[config.mk]
export PLATFORM = asap7
export DESIGN_NAME = fht_bank_loader_flat
export DESIGN_NICKNAME = d
export VERILOG_FILES = /design/src/rtl/fht_bank_loader_if.sv /design/src/rtl/fht_bank_loader.sv /design/src/flat_wrapper.sv
export SDC_FILE = /design/constraint.sdc
export NUM_CORES = 1
export LEC_CHECK = 0
export BUFFER_PORTS_ARGS = -buffer_cell BUFx2_ASAP7_75t_R
export CAP_MARGIN = 40
export CORE_MARGIN = 1
export CORE_UTILIZATION = 55
export CORNER = TC
export CTS_BUF_LIST = BUFx16f_ASAP7_75t_R
export DETAILED_ROUTE_END_ITERATION = 10
export PLACE_DENSITY = 0.92
export SETUP_SLACK_MARGIN = 40.0
export SLEW_MARGIN = 0
export SYNTH_ARGS = -nofsm -noshare
export SYNTH_HDL_FRONTEND = slang
export SYNTH_SLANG_ARGS = --single-unit
[constraint.sdc]
# times in ps, capacitances in fF
create_clock -name iCLK -period 835 [get_ports iCLK]
set_clock_uncertainty 5 [all_clocks]
set_input_delay 167 -clock iCLK [delete_from_list [all_inputs] [get_ports iCLK]]
set_output_delay 167 -clock iCLK [all_outputs]
set_load 1 [all_outputs]
[src/rtl/fht_bank_loader_if.sv]
// Sample-stream and RAM-write bus of the FHT bank loader.
// The slave modport is the loader's view; master is the ADC/RAM side.
interface fht_bank_loader_if #(
    parameter int D_BIT     = 16,
    parameter int A_BIT     = 8,
    parameter int NUM_BANKS = 4
);
    logic                 iVALID;
    logic [D_BIT-2:0]     iDATA;
    logic                 oREADY;
    logic [NUM_BANKS-1:0] oWE;
    logic [D_BIT-1:0]     oDATA;
    logic [A_BIT-1:0]     oADDR;

    modport master (
        output iVALID, iDATA,
        input  oREADY, oWE, oDATA, oADDR
    );

    modport slave (
        input  iVALID, iDATA,
        output oREADY, oWE, oDATA, oADDR
    );
endinterface

[src/rtl/fht_bank_loader.sv]
// FHT sample loader: spreads a sign-extended ADC stream over NUM_BANKS RAM banks, then starts and tracks the core.
// Optional macro FHT_LOADER_BITREV_EN adds the bit-reversed line order selected by iMODE.
module fht_bank_loader #(
    parameter int D_BIT     = 16,
    parameter int A_BIT     = 8,
    parameter int NUM_BANKS = 4
) (
    input  logic                    iCLK,
    input  logic                    iRESET,
    input  logic                    iARM,
    input  logic                    iMODE,
    fht_bank_loader_if.slave        bus,
    output logic                    oSTART,
    input  logic                    iRDY,
    output logic                    oBUSY,
    output logic                    oDONE
);
    localparam int BANK_W = $clog2(NUM_BANKS);
    localparam int CNT_W  = A_BIT + BANK_W;
    localparam logic [CNT_W-1:0]     LAST_CNT = {CNT_W{1'b1}};
    localparam logic [CNT_W-1:0]     CNT_ONE  = {{(CNT_W-1){1'b0}}, 1'b1};
    localparam logic [NUM_BANKS-1:0] WE_ONE   = {{(NUM_BANKS-1){1'b0}}, 1'b1};

    typedef enum logic [2:0] {
        IDLE      = 3'd0,
        LOAD      = 3'd1,
        FIRE      = 3'd2,
        WAIT_BUSY = 3'd3,
        WAIT_RDY  = 3'd4
    } state_t;

    state_t               state_r;
    logic [CNT_W-1:0]     cnt_r;
    logic                 mode_r;
    logic                 ready_r;
    logic [NUM_BANKS-1:0] we_r;
    logic [D_BIT-1:0]     data_r;
    logic [A_BIT-1:0]     addr_r;
    logic                 start_r;
    logic                 busy_r;
    logic                 done_r;

    logic [A_BIT-1:0]     line_s;
    logic [BANK_W-1:0]    bank_s;
    logic [A_BIT-1:0]     addr_s;
    logic                 accept_s;

`ifdef FHT_LOADER_BITREV_EN
    function automatic logic [A_BIT-1:0] bit_reverse(input logic [A_BIT-1:0] line);
        logic [A_BIT-1:0] rev;
        for (int i = 0; i < A_BIT; i++) begin
            rev[i] = line[A_BIT-1-i];
        end
        return rev;
    endfunction
`endif

    assign line_s   = cnt_r[CNT_W-1:BANK_W];
    assign bank_s   = cnt_r[BANK_W-1:0];
    assign accept_s = bus.iVALID & ready_r & (state_r == LOAD);

    // Line address of the sample currently offered, in the latched order.
    always_comb begin
        addr_s = line_s;
`ifdef FHT_LOADER_BITREV_EN
        if (mode_r) begin
            addr_s = bit_reverse(line_s);
        end else begin
            addr_s = line_s;
        end
`endif
    end

`ifndef FHT_LOADER_BITREV_EN
    logic mode_unused_s;
    assign mode_unused_s = iMODE | mode_r;
`endif

    // Load/handshake FSM with all outputs registered.
    always_ff @(posedge iCLK) begin
        if (iRESET) begin
            state_r <= IDLE;
            cnt_r   <= {CNT_W{1'b0}};
            mode_r  <= 1'b0;
            ready_r <= 1'b0;
            we_r    <= {NUM_BANKS{1'b0}};
            data_r  <= {D_BIT{1'b0}};
            addr_r  <= {A_BIT{1'b0}};
            start_r <= 1'b0;
            busy_r  <= 1'b0;
            done_r  <= 1'b0;
        end else begin
            we_r    <= {NUM_BANKS{1'b0}};
            start_r <= 1'b0;
            done_r  <= 1'b0;
            case (state_r)
                IDLE: begin
                    // done_r high means this is the exit cycle; a fresh arm is needed.
                    if (iARM && !done_r) begin
                        state_r <= LOAD;
`ifdef FHT_LOADER_BITREV_EN
                        mode_r  <= iMODE;
`else
                        mode_r  <= 1'b0;
`endif
                        cnt_r   <= {CNT_W{1'b0}};
                        ready_r <= 1'b1;
                        busy_r  <= 1'b1;
                    end
                end
                LOAD: begin
                    if (accept_s) begin
                        we_r   <= WE_ONE << bank_s;
                        addr_r <= addr_s;
                        data_r <= {bus.iDATA[D_BIT-2], bus.iDATA};
                        if (cnt_r == LAST_CNT) begin
                            state_r <= FIRE;
                            ready_r <= 1'b0;
                        end else begin
                            cnt_r <= cnt_r + CNT_ONE;
                        end
                    end
                end
                FIRE: begin
                    start_r <= 1'b1;
                    state_r <= WAIT_BUSY;
                end
                WAIT_BUSY: begin
                    if (!iRDY) begin
                        state_r <= WAIT_RDY;
                    end
                end
                WAIT_RDY: begin
                    if (iRDY) begin
                        state_r <= IDLE;
                        busy_r  <= 1'b0;
                        done_r  <= 1'b1;
                    end
                end
                default: begin
                    state_r <= IDLE;
                    ready_r <= 1'b0;
                    busy_r  <= 1'b0;
                end
            endcase
        end
    end

    assign bus.oREADY = ready_r;
    assign bus.oWE    = we_r;
    assign bus.oDATA  = data_r;
    assign bus.oADDR  = addr_r;
    assign oSTART     = start_r;
    assign oBUSY      = busy_r;
    assign oDONE      = done_r;
endmodule

[src/flat_wrapper.sv]
// flat-port wrapper written by rule: the top's interface ports become plain ports
module fht_bank_loader_flat 
#(
    parameter int D_BIT     = 16,
    parameter int A_BIT     = 8,
    parameter int NUM_BANKS = 4
)
  (iCLK, iRESET, iARM, iMODE, oSTART, iRDY, oBUSY, oDONE, bus_iVALID, bus_iDATA, bus_oREADY, bus_oWE, bus_oDATA, bus_oADDR);
  fht_bank_loader_if #(.D_BIT(D_BIT), .A_BIT(A_BIT), .NUM_BANKS(NUM_BANKS)) bus_i ();
  input  logic iCLK;
  input  logic iRESET;
  input  logic iARM;
  input  logic iMODE;
  output logic oSTART;
  input  logic iRDY;
  output logic oBUSY;
  output logic oDONE;
  input wire logic [$bits(bus_i.iVALID)-1:0] bus_iVALID;
  input wire logic [$bits(bus_i.iDATA)-1:0] bus_iDATA;
  output wire logic [$bits(bus_i.oREADY)-1:0] bus_oREADY;
  output wire logic [$bits(bus_i.oWE)-1:0] bus_oWE;
  output wire logic [$bits(bus_i.oDATA)-1:0] bus_oDATA;
  output wire logic [$bits(bus_i.oADDR)-1:0] bus_oADDR;
  assign bus_i.iVALID = bus_iVALID;
  assign bus_i.iDATA = bus_iDATA;
  assign bus_oREADY = bus_i.oREADY;
  assign bus_oWE = bus_i.oWE;
  assign bus_oDATA = bus_i.oDATA;
  assign bus_oADDR = bus_i.oADDR;
  fht_bank_loader #(.D_BIT(D_BIT), .A_BIT(A_BIT), .NUM_BANKS(NUM_BANKS)) u_core (.iCLK(iCLK), .iRESET(iRESET), .iARM(iARM), .iMODE(iMODE), .bus(bus_i), .oSTART(oSTART), .iRDY(iRDY), .oBUSY(oBUSY), .oDONE(oDONE));
endmodule
[asap7_excerpts/config.mk]
# From asap7/config.mk (excerpt)
# A value set with ?= is a default, which the design's own settings replace.
export DONT_USE_CELLS          = *x1p*_ASAP7* *xp*_ASAP7*
export DONT_USE_CELLS          += SDF* ICG*
export MIN_ROUTING_LAYER       ?= M2
export MIN_CLK_ROUTING_LAYER   ?= M4
export MAX_ROUTING_LAYER       ?= M7
[asap7_excerpts/tech.lef]
# From asap7/lef/asap7_tech_1x_201209.lef (excerpt)
LAYER M2
  TYPE ROUTING ;
  DIRECTION HORIZONTAL ;
  WIDTH 0.018 ;
  PITCH 0.045 0.036 ;
END M2
LAYER M3
  TYPE ROUTING ;
  DIRECTION VERTICAL ;
  PITCH 0.036 ;
  WIDTH 0.018 ;
END M3
LAYER M4
  TYPE ROUTING ;
  DIRECTION HORIZONTAL ;
  PITCH 0.048 ;
  WIDTH 0.024 ;
END M4
LAYER M5
  TYPE ROUTING ;
  DIRECTION VERTICAL ;
  PITCH 0.048 ;
  WIDTH 0.024 ;
END M5
LAYER M6
  TYPE ROUTING ;
  DIRECTION HORIZONTAL ;
  PITCH 0.064 ;
  WIDTH 0.032 ;
END M6
LAYER M7
  TYPE ROUTING ;
  DIRECTION VERTICAL ;
  PITCH 0.064 ;
  WIDTH 0.032 ;
  TYPE ROUTING ;
  DIRECTION VERTICAL ;
END M7
# From asap7/lef/asap7sc7p5t_28_R_1x_220121a.lef (excerpt)
SITE asap7sc7p5t
  CLASS CORE ;
  SIZE 0.054 BY 0.270 ;
END asap7sc7p5t
[asap7_excerpts/setRC.tcl]
# From asap7/setRC.tcl (excerpt)
# kohm/um and fF/um, for estimates until the routed wires are extracted.
set_layer_rc -layer M2 -resistance 4.62311E-02 -capacitance 1.84542E-01
set_layer_rc -layer M3 -resistance 3.63251E-02 -capacitance 1.53955E-01
set_layer_rc -layer M4 -resistance 2.03083E-02 -capacitance 1.89434E-01
set_layer_rc -layer M5 -resistance 1.93005E-02 -capacitance 1.71593E-01
set_layer_rc -layer M6 -resistance 1.18619E-02 -capacitance 1.76146E-01
set_layer_rc -layer M7 -resistance 1.25311E-02 -capacitance 1.47030E-01
set_wire_rc -signal -resistance 3.23151E-02 -capacitance 1.73323E-01
set_wire_rc -clock -resistance 5.13971E-02 -capacitance 1.44549E-01
[asap7_excerpts/cells.lib]
/* An excerpt, not the whole library; the values are those that the flow read. Cells: for some kinds
   of gate, the type with the most instances after synthesis of run 1. Some cells of the worst setup
   path after synthesis of run 1 are included. Delay tables are given for some arcs of that path,
   cut to the rows and columns near its slews and loads. Where several tables fit an arc's edges,
   the slowest sets its delay; tables that set no delay on this path are left out. All files have
   the units and conditions of the first. Other cells, attributes and tables are omitted. */
/* asap7/lib/NLDM/asap7sc7p5t_AO_RVT_TT_nldm_211120.lib.gz */
library (asap7sc7p5t_AO_RVT_TT_nldm_211120) {
  delay_model : table_lookup;
  capacitive_load_unit (1,ff);
  leakage_power_unit : "1pW";
  time_unit : "1ps";
  voltage_unit : "1V";
  nom_temperature : 25;
  nom_voltage : 0.7;
  operating_conditions (PVT_0P7V_25C) {
    process : 1;
    temperature : 25;
    voltage : 0.7;
  }
  lu_table_template (delay_template_7x7_x1) {
    variable_1 : input_net_transition;
    variable_2 : total_output_net_capacitance;
  }
  cell (AOI21x1_ASAP7_75t_R) {
    area : 0.11664;
    pin (Y) {
      direction : output;
      function : "(!A1 * !B) + (!A2 * !B)";
      timing () {
        related_pin : "A1";
        timing_sense : negative_unate;
        timing_type : combinational;
        cell_rise (delay_template_7x7_x1) {
          index_1 ("10, 20, 40");
          index_2 ("0.36, 0.72, 1.44");
          values ( \
            "9.4793, 11.0027, 13.9756", \
            "11.3523, 13.1862, 16.4899", \
            "14.0244, 16.2676, 20.1967" \
          );
        }
      }
    }
    pin (A1) {
      direction : input;
      capacitance : 1.11252;
      rise_capacitance : 1.09883;
      fall_capacitance : 1.11252;
    }
    pin (A2) {
      direction : input;
      capacitance : 0.963289;
      rise_capacitance : 0.963289;
      fall_capacitance : 0.962465;
    }
    pin (B) {
      direction : input;
      capacitance : 1.13437;
      rise_capacitance : 1.13437;
      fall_capacitance : 1.1324;
    }
  }
}
/* asap7/lib/NLDM/asap7sc7p5t_INVBUF_RVT_TT_nldm_220122.lib.gz */
library (asap7sc7p5t_INVBUF_RVT_TT_nldm_211120) {
  cell (INVx1_ASAP7_75t_R) {
    area : 0.04374;
    leakage_power () {
      value : 51.1588;
    }
    pin (Y) {
      direction : output;
      function : "!A";
    }
    pin (A) {
      direction : input;
      capacitance : 0.619928;
      rise_capacitance : 0.619928;
      fall_capacitance : 0.619647;
    }
  }
}
/* asap7/lib/NLDM/asap7sc7p5t_OA_RVT_TT_nldm_211120.lib.gz */
library (asap7sc7p5t_OA_RVT_TT_nldm_211120) {
  lu_table_template (delay_template_7x7_x1) {
    variable_1 : input_net_transition;
    variable_2 : total_output_net_capacitance;
  }
  cell (OA211x2_ASAP7_75t_R) {
    area : 0.11664;
    leakage_power () {
      value : 158.446;
    }
    pin (Y) {
      direction : output;
      function : "(A1 * B * C) + (A2 * B * C)";
    }
    pin (A1) {
      direction : input;
      capacitance : 0.488092;
      rise_capacitance : 0.483123;
      fall_capacitance : 0.488092;
    }
    pin (A2) {
      direction : input;
      capacitance : 0.516908;
      rise_capacitance : 0.516651;
      fall_capacitance : 0.516908;
    }
    pin (B) {
      direction : input;
      capacitance : 0.393812;
      rise_capacitance : 0.393812;
      fall_capacitance : 0.387549;
    }
    pin (C) {
      direction : input;
      capacitance : 0.404454;
      rise_capacitance : 0.404454;
      fall_capacitance : 0.395856;
    }
  }
  cell (OA31x2_ASAP7_75t_R) {
    area : 0.2187;
    pin (Y) {
      direction : output;
      function : "(A1 * B1) + (A2 * B1) + (A3 * B1)";
      timing () {
        related_pin : "B1";
        timing_sense : positive_unate;
        timing_type : combinational;
        when : "(A1 * !A2 * !A3)";
        cell_fall (delay_template_7x7_x1) {
          index_1 ("10, 20");
          index_2 ("2.88, 5.76");
          values ( \
            "32.2877, 38.7167", \
            "36.0596, 42.4927" \
          );
        }
      }
    }
    pin (A1) {
      direction : input;
      capacitance : 0.881756;
      rise_capacitance : 0.865563;
      fall_capacitance : 0.881756;
    }
    pin (A2) {
      direction : input;
      capacitance : 0.886317;
      rise_capacitance : 0.871746;
      fall_capacitance : 0.886317;
    }
    pin (A3) {
      direction : input;
      capacitance : 1.06364;
      rise_capacitance : 1.06364;
      fall_capacitance : 1.06217;
    }
    pin (B1) {
      direction : input;
      capacitance : 0.5018;
      rise_capacitance : 0.5018;
      fall_capacitance : 0.494049;
    }
  }
}
/* asap7/lib/NLDM/asap7sc7p5t_SEQ_RVT_TT_nldm_220123.lib */
library (asap7sc7p5t_SEQ_RVT_TT_nldm_220123) {
  cell (DFFHQNx1_ASAP7_75t_R) {
    area : 0.2916;
    leakage_power () {
      value : 229.737;
    }
    pin (QN) {
      direction : output;
      function : "IQN";
    }
    pin (CLK) {
      direction : input;
      capacitance : 0.474736;
      rise_capacitance : 0.474467;
      fall_capacitance : 0.474736;
    }
    pin (D) {
      direction : input;
      capacitance : 0.558822;
      rise_capacitance : 0.558822;
      fall_capacitance : 0.555706;
    }
    ff (IQN,IQNN) {
      clocked_on : "CLK";
      next_state : "!D";
    }
  }
}
/* asap7/lib/NLDM/asap7sc7p5t_SIMPLE_RVT_TT_nldm_211120.lib.gz */
library (asap7sc7p5t_SIMPLE_RVT_TT_nldm_211120) {
  lu_table_template (delay_template_7x7_x1) {
    variable_1 : input_net_transition;
    variable_2 : total_output_net_capacitance;
  }
  cell (NAND2x1_ASAP7_75t_R) {
    area : 0.08748;
    leakage_power () {
      value : 91.2355;
    }
    pin (Y) {
      direction : output;
      function : "(!A) + (!B)";
    }
    pin (A) {
      direction : input;
      capacitance : 0.990183;
      rise_capacitance : 0.990183;
      fall_capacitance : 0.953971;
    }
    pin (B) {
      direction : input;
      capacitance : 0.990331;
      rise_capacitance : 0.988843;
      fall_capacitance : 0.990331;
    }
  }
  cell (NAND3x1_ASAP7_75t_R) {
    area : 0.16038;
    pin (Y) {
      direction : output;
      function : "(!A) + (!B) + (!C)";
      timing () {
        related_pin : "C";
        timing_sense : negative_unate;
        timing_type : combinational;
        cell_fall (delay_template_7x7_x1) {
          index_1 ("5, 10");
          index_2 ("0.72, 1.44");
          values ( \
            "8.98419, 11.025", \
            "10.2093, 12.2665" \
          );
        }
      }
    }
    pin (A) {
      direction : input;
      capacitance : 1.29358;
      rise_capacitance : 1.29249;
      fall_capacitance : 1.29358;
    }
    pin (B) {
      direction : input;
      capacitance : 1.26033;
      rise_capacitance : 1.26033;
      fall_capacitance : 1.20717;
    }
    pin (C) {
      direction : input;
      capacitance : 1.208;
      rise_capacitance : 1.208;
      fall_capacitance : 1.14982;
    }
  }
  cell (OR3x1_ASAP7_75t_R) {
    area : 0.08748;
    pin (Y) {
      direction : output;
      function : "(A) + (B) + (C)";
      timing () {
        related_pin : "B";
        timing_sense : positive_unate;
        timing_type : combinational;
        cell_fall (delay_template_7x7_x1) {
          index_1 ("20, 40, 80");
          index_2 ("1.44, 2.88, 5.76");
          values ( \
            "34.5532, 40.4876, 50.7821", \
            "39.0772, 45.0603, 55.3883", \
            "46.0072, 52.2006, 62.8343" \
          );
        }
      }
    }
    pin (A) {
      direction : input;
      capacitance : 0.591509;
      rise_capacitance : 0.591509;
      fall_capacitance : 0.589412;
    }
    pin (B) {
      direction : input;
      capacitance : 0.553062;
      rise_capacitance : 0.541743;
      fall_capacitance : 0.553062;
    }
    pin (C) {
      direction : input;
      capacitance : 0.553348;
      rise_capacitance : 0.540973;
      fall_capacitance : 0.553348;
    }
  }
}
The excerpt's cells in the synthesized netlist of run 1:

Instances and area
* DFFHQNx1: number 44, area 12.830 um^2
* INVx1: number 44, area 1.925 um^2
* OA211x2: number 23, area 2.683 um^2
* NAND2x1: number 18, area 1.575 um^2
* OR3x1: number 15, area 1.312 um^2
* AOI21x1: number 7, area 0.816 um^2
* OA31x2: number 2, area 0.437 um^2
* NAND3x1: number 1, area 0.160 um^2
* other types (23): number 79, area 7.859 um^2
* total: number 233, area 29.597 um^2

Cell delays on the worst setup path before layout of run 1:

Ideal clock, no wire load.

* path kind: input-to-reg
* input arrival: 167.0 ps

Arc by arc
* NAND3x1: pins C->Y, edges rise->fall, input slew 0.0 ps, fanout 1, load 0.49 fF, arc delay 7.1 ps, arrival at the output 174.1 ps
* OA31x2: pins B1->Y, edges fall->fall, input slew 14.0 ps, fanout 5, load 3.83 fF, arc delay 35.9 ps, arrival at the output 210.1 ps
* OR3x1: pins B->Y, edges fall->fall, input slew 21.3 ps, fanout 6, load 3.35 fF, arc delay 42.5 ps, arrival at the output 252.5 ps
* OR4x1: pins D->Y, edges fall->fall, input slew 29.2 ps, fanout 1, load 1.11 fF, arc delay 43.3 ps, arrival at the output 295.9 ps
* AOI21x1: pins A1->Y, edges fall->rise, input slew 16.9 ps, fanout 1, load 0.56 fF, arc delay 11.7 ps, arrival at the output 307.6 ps

* arrival time: 307.6 ps
* required time: 808.4 ps
* slack: 500.8 ps

==> metrics, run 1 <==
fin crit share=45.6%; grt ovf=0; Slew Viols, Final=0; min cycle time layout=between 300 and 400 ps; Ant. Diodes=0; ANT nets after route=0; cells on worst reg2reg path=6; distinct cell type count after synthesis=31; post-synth top area cell=DFFHQNx1; root buf cell=BUFx16f; hold path start=u_core.oBUSY; Residual DRC=0; Starting Density=approximately 58%; postcts setup bufs=0; CTS tree=built; CP arrival=403 ps; DR vias/cell=6.48; Syn-to-layout area delta=20.9%; RSZ-0062 raised after global routing=no; syn avg cell area=around 0.13 um2; post-synthesis sequential area ratio=about 43%; Netlist Area Pre-Place=just under 30 um2; # IOs=53; data required time of the worst path=858 ps; post-CTS sizing=0; first-pass GRT wire length=~860 um; CP Capture Type=flop; Multi-input gate area=13.7 um2; All-Layer GR Usage=under 10%; Yosys reg bits=44; CTS max path bufs=2; Gate Count Post-Synth=about 230; WHS Endpoint=u_core.oBUSY; Synth top area share=between 40% and 50%; hold buffer count at CTS=0; Critical Path, Cell by Cell=BUFx2, AND4x1, BUFx10, AND2x2, AND3x2, AO21x2; pwr/cell area=approximately 5300 nW/um2; nets=300; H-tree levels=2; most common flop cell mapped by yosys=DFFHQNx1; Critical Path Max Stage Delay=between 80 and 90 ps; Clk pin slew, worst setup/hold paths=around 11 ps; core area=roughly 50 um2; Reg2Reg Launch Point=u_core.state_r[2]; placed standard-cell area=between 30 and 40 um2; Site Rows=26; slowest stage cell, crit path=AND4x1; highest clock rate=2630 MHz; Final Util=69.9%; max_cap viols=0; Reg2Reg Capture Point=u_core.cnt_r[1]; first-pass iteration count of the detailed router=3; Starting DRT DRC Count=38; gpl congestion=between 0.4 and 0.5; Hold Crit Depth=2; setup tns final=0 ps; HP Class=flop to flop; CP delay by family, top=simple AND/OR/NAND/NOR gates; post-route cell area=approximately 36 um2; Startpoint Class=input port; CTS buffer count=5; FF+latch area=12.8 um2; latest clock arrival within the worst-skew pair=40 ps; routed via count=~2200; FILL cells=256; Post-Route WL=~530 um; Final Setup Violations=0; Leak Pwr=35.1 nW; crit path launch=bus_iVALID; Routed WL per cell=approximately 1.6 um; die width=~9.3 um; CP bufs+invs=2; buffers added on ports=51; Syn Nets=254; Crit Path Class=input port to flop; Slew @ Worst Pin=~160 ps; number of global-route vias before repair=1965; async set-reset flop share out of synthesis=0%; pin count of the biggest net entering global routing=35; Ys Warns=1; DIE AREA=approximately 87 um2; VDD IR max=around 1600 uV; Max FO, Critical Path=19; final hold violation count=0; top post-synthesis cells by area=DFFHQNx1, OA211x2, INVx1; slew margin rel.=50.6%; detailed placer's ending HPWL=about 380 um; die height=just over 9 um; share of layout cells above drive strength 1=a little over two fifths; status=finished, final reports clean; clock sink total=44; flop2flop setup slack=roughly 480 ps
cells in the mapped netlist (2+ instances only):
master / number
BUFx3: 6
AOI211x1: 2
NAND2x1: 18
AOI21x1: 7
BUFx2: 7
AOI221x1: 2
OR2x2: 18
DFFHQNx1: 44
NOR2x1: 2
OR4x1: 5
INVx1: 44
OA31x2: 2
OAI21x1: 2
AO21x1: 4
OR3x1: 15
NOR3x1: 2
AND2x2: 5
AND3x1: 6
OA21x2: 7
AND4x1: 2
OA211x2: 23
registers in the layout (all words and copies together), names as in the netlist:
register,cells
u_core.bus.oDATA,15
u_core.cnt_r,10
u_core.bus.oADDR,8
u_core.bus.oWE,4
u_core.state_r,3
u_core.bus.oREADY,1
u_core.oBUSY,1
u_core.oDONE,1
u_core.oSTART,1
final cells by class:
| cell class | count | area share [%] |
|---|---|---|
| clock buffer | 5 | 4.48 |
| timing repair buffer | 52 | 11.0 |
| multi-input combinational | 131 | 38.4 |
| inverter | 45 | 5.54 |
| clock inverter | 3 | 0.489 |
| tap | 52 | 4.24 |
| sequential | 44 | 35.9 |
how the worst max path moves through the flow:
stage | end | slack, ps | depth (start not counted)
2_1_floorplan | u_core.cnt_r[8] | 501 | 5
3_3_place_gp | u_core.cnt_r[1] | 392 | 5
3_5_place_dp | u_core.cnt_r[1] | 391 | 5
4_1_cts | u_core.cnt_r[1] | 436 | 5
5_1_grt | u_core.cnt_r[1] | 447 | 6
6_report | u_core.cnt_r[1] | 454 | 6
worst min-delay path, cell delays in order (launching register included):
cell and delay, ps:
DFFHQNx1 50, OR3x1 18, AOI21x1 9
cells by family after synthesis:
kind of cell    count (synthesis)  synth area share [%]
compound gates                 51                  21.0
buf+inv                        58                  10.2
simple gates                   80                  25.4
flops                          44                  43.3
cells in the final DEF, fill, tap and decap left out, drive strengths merged:
cell type	count
AND2	6
AND3	7
AND4	2
AND5	1
AO21	5
AO32	1
AOI21	7
AOI211	2
AOI221	2
BUF	57
DFFHQN	44
INV	48
NAND2	19
NAND3	1
NOR2	2
NOR3	2
OA21	7
OA211	23
OA31	2
OAI21	2
OR2	18
OR3	16
OR4	5
OR5	1
stage by stage:
stage          worst slack, ps  cells  power, mW  hold WS (ps)
4_1_cts                    436    331      0.189          61.3
6_report                   454    332      0.189          61.2
3_3_place_gp               392    323      0.123          59.3
3_5_place_dp               391    323      0.124          60.1
2_1_floorplan              501    233      0.116          55.9
5_1_grt                    447    332      0.194          64.2
where the power goes:
part | internal [mW] | switching, mW
clock | 0.0423 | 0.0242
sequential | 0.0723 | 0.00480
combinational | 0.0214 | 0.0238
metal layers:
layer	GRT usage [%]	up-vias	share of wire (%)	routed length, um
M7	0	-	0	0
M5	2.35	0	3.9	21
M6	0	0	0	0
M4	2.67	27	10	53
M1	-	862	-	-
M2	15.9	1129	36	193
M3	15.3	132	50	264
No activity file was read; power rests on OpenSTA's default activity.
==> run 2, diff against run 1 <==
--- a/config.mk
+++ b/config.mk
@@ -8,11 +8,11 @@
 export BUFFER_PORTS_ARGS = -buffer_cell BUFx2_ASAP7_75t_R
 export CAP_MARGIN = 40
 export CORE_MARGIN = 1
-export CORE_UTILIZATION = 55
+export CORE_UTILIZATION = 49
 export CORNER = TC
 export CTS_BUF_LIST = BUFx16f_ASAP7_75t_R
 export DETAILED_ROUTE_END_ITERATION = 10
-export PLACE_DENSITY = 0.92
+export PLACE_DENSITY = 0.87
 export SETUP_SLACK_MARGIN = 40.0
 export SLEW_MARGIN = 0
 export SYNTH_ARGS = -nofsm -noshare
==> constraint.sdc (replaced) <==
# times in ps, capacitances in fF
create_clock -name iCLK -period 330 [get_ports iCLK]
set_clock_uncertainty 5 [all_clocks]
set_input_delay 66 -clock iCLK [delete_from_list [all_inputs] [get_ports iCLK]]
set_output_delay 66 -clock iCLK [all_outputs]
set_load 1 [all_outputs]
==> metrics, run 2 (same netlist as run 1, synthesis figures left out) <==
DR top layer=M5 (unchanged); All-Layer GR Usage=6.93% (was 7.45%); flop2flop setup slack=45 ps (was 477 ps); Ant. Diodes=0 (unchanged); Hold Crit Depth=2 (unchanged); Slew Viols, Final=0 (unchanged); crit path launch=u_core.cnt_r[6] (was bus_iVALID); buffers added on ports=51 (unchanged); Place WS=36.7 ps (was 391 ps); CTS buffer count=5 (unchanged); HP Class=input port to flop (was flop to flop); max_cap viols=0 (unchanged); DIE AREA=95.5 um2 (was 87.1 um2); highest clock rate=3510 MHz; pin count of the biggest net entering global routing=19 (was 35); core area=58.4 um2 (was 51.2 um2); Final Setup Violations=0 (unchanged); Slew @ Worst Pin=80.5 ps (was 158 ps); most frequent cells in the layout=BUFx2, INVx1, DFFHQNx1 (unchanged); nets=307 (was 300); H-tree levels=2 (unchanged); first-pass GRT wire length=869 um (was 856 um); first-pass iteration count of the detailed router=2 (was 3); postcts setup bufs=0 (unchanged); M3 WL=246 um (was 264 um); data required time of the worst path=350 ps (was 858 ps); M4 WL=52 um (was 53 um); min cycle time layout=approximately 280 ps; ANT nets after route=0 (unchanged); # IOs=53 (unchanged); CP arrival=305 ps (was 403 ps); Syn-to-layout area delta=23.1% (was 20.9%); CTS tree=built (unchanged); WHS=44.2 ps (was 61.2 ps); number of global-route vias before repair=1968 (was 1965); max reg flops=15 (unchanged); CTS max path bufs=2 (unchanged); Reg2Reg Launch Point=u_core.cnt_r[6] (was u_core.state_r[2]); Final Util=62.4% (was 69.9%); fin crit share=86.4%; Starting Density=50.7% (was 57.8%); share of layout cells above drive strength 1=45.3% (was 43.2%); Site Rows=28 (was 26); final worst slack=45.0 ps (was 454 ps); slew margin rel.=74.8% (was 50.6%); Reg2Reg Capture Point=u_core.state_r[2] (was u_core.cnt_r[1]); Crit Path Class=flop to flop (was input port to flop); latest clock arrival within the worst-skew pair=41 ps (was 40 ps); gpl congestion=0.498 (was 0.496); RSZ-0062 raised after global routing=no (unchanged); clock sink total=44 (unchanged); WHS Endpoint=u_core.oDONE (was u_core.oBUSY); die width=9.77 um (was 9.34 um); detailed placer's ending HPWL=396 um (was 382 um); Post-Route WL=533 um (was 532 um); cells on worst reg2reg path=5 (was 6); final hold violation count=0 (unchanged); Startpoint Class=flop (was input port); post-route cell area=36.4 um2 (was 35.8 um2); root buf cell=BUFx16f (unchanged); routed via count=2160 (was 2150); DRT M2 WL=209 um (was 193 um); pwr/cell area=13200 nW/um2 (was 5280 nW/um2); die height=9.77 um (was 9.34 um); Routed WL per cell=1.55 um (was 1.60 um); Clk pin slew, worst setup/hold paths=11 ps (about the same); DR vias/cell=6.30 (was 6.48); Residual DRC=0 (unchanged); CP Capture Type=flop (unchanged); Leak Pwr=36.1 nW (was 35.1 nW); status=finished, final reports clean (unchanged); setup tns final=0 ps (unchanged); grt ovf=0 (unchanged); VDD IR max=3560 uV (was 1620 uV); Starting DRT DRC Count=59 (was 38); Max FO, Critical Path=5 (was 19); most common cell after layout, fill and taps aside=BUFx2 (unchanged); hold path start=iRDY (was u_core.oBUSY); placed standard-cell area=34.6 um2 (was 33.8 um2)
==> run 2: cell count changes in the layout (fill, tap and decap cells not counted) <==
cell,change
BUFx10,-1
DFFHQNx1,-1
OR3x1,-1
OR3x2,+1
DFFHQNx2,+1
BUFx3,+8
==> run 2: where the power goes <==
group	internal, mW	switching, mW
clock	0.107	0.0608
sequential	0.183	0.00943
combinational	0.0557	0.0630
==> run 2: stage by stage <==
| step | std cells | power, mW |
|---|---|---|
| after global placement | 335 | 0.314 |
| after CTS | 343 | 0.481 |
| after global routing | 343 | 0.491 |
| after floorplan | 233 | 0.294 |
| final | 343 | 0.479 |
| after detailed placement | 335 | 0.315 |
==> run 2: layout make-up <==
class	count	area, um2
fill	288	22.0
multi-input combinational	131	13.8
sequential	44	12.8
timing repair buffer	59	4.42
inverter	45	1.98
tap	56	1.63
clock buffer	5	1.60
clock inverter	3	0.175
==> run 2: routing by layer <==
layer | track usage [%] | vias to the layer above
M5 | 3.10 | 0
M4 | 2.85 | 25
M1 | - | 876
M6 | 0 | 0
M3 | 12.8 | 115
M7 | 0 | -
M2 | 15.4 | 1144
==> run 2: repair_timing <==
item / CTS / global route
gates resized for setup: 1 / 1
hold buffers: 0 / 0
setup endpoints to repair: 15 / 5
cloned: 0 / 0
==> run 2: worst max-delay path by stage <==
stage	end	slack, ps	cells after the start
2_1_floorplan	u_core.state_r[0]	54	5
3_3_place_gp	u_core.bus.oDATA[0]	40	5
3_5_place_dp	u_core.bus.oDATA[4]	37	5
4_1_cts	u_core.bus.oDATA[5]	46	5
5_1_grt	u_core.state_r[2]	41	5
6_report	u_core.state_r[2]	45	5
==> run 2: worst max-delay path, stage by stage (launching register included) <==
cell	delay [ps]
DFFHQNx1	65
OR5x1	66
OR4x1	41
AO32x2	45
OR3x1	34
AOI21x1	13
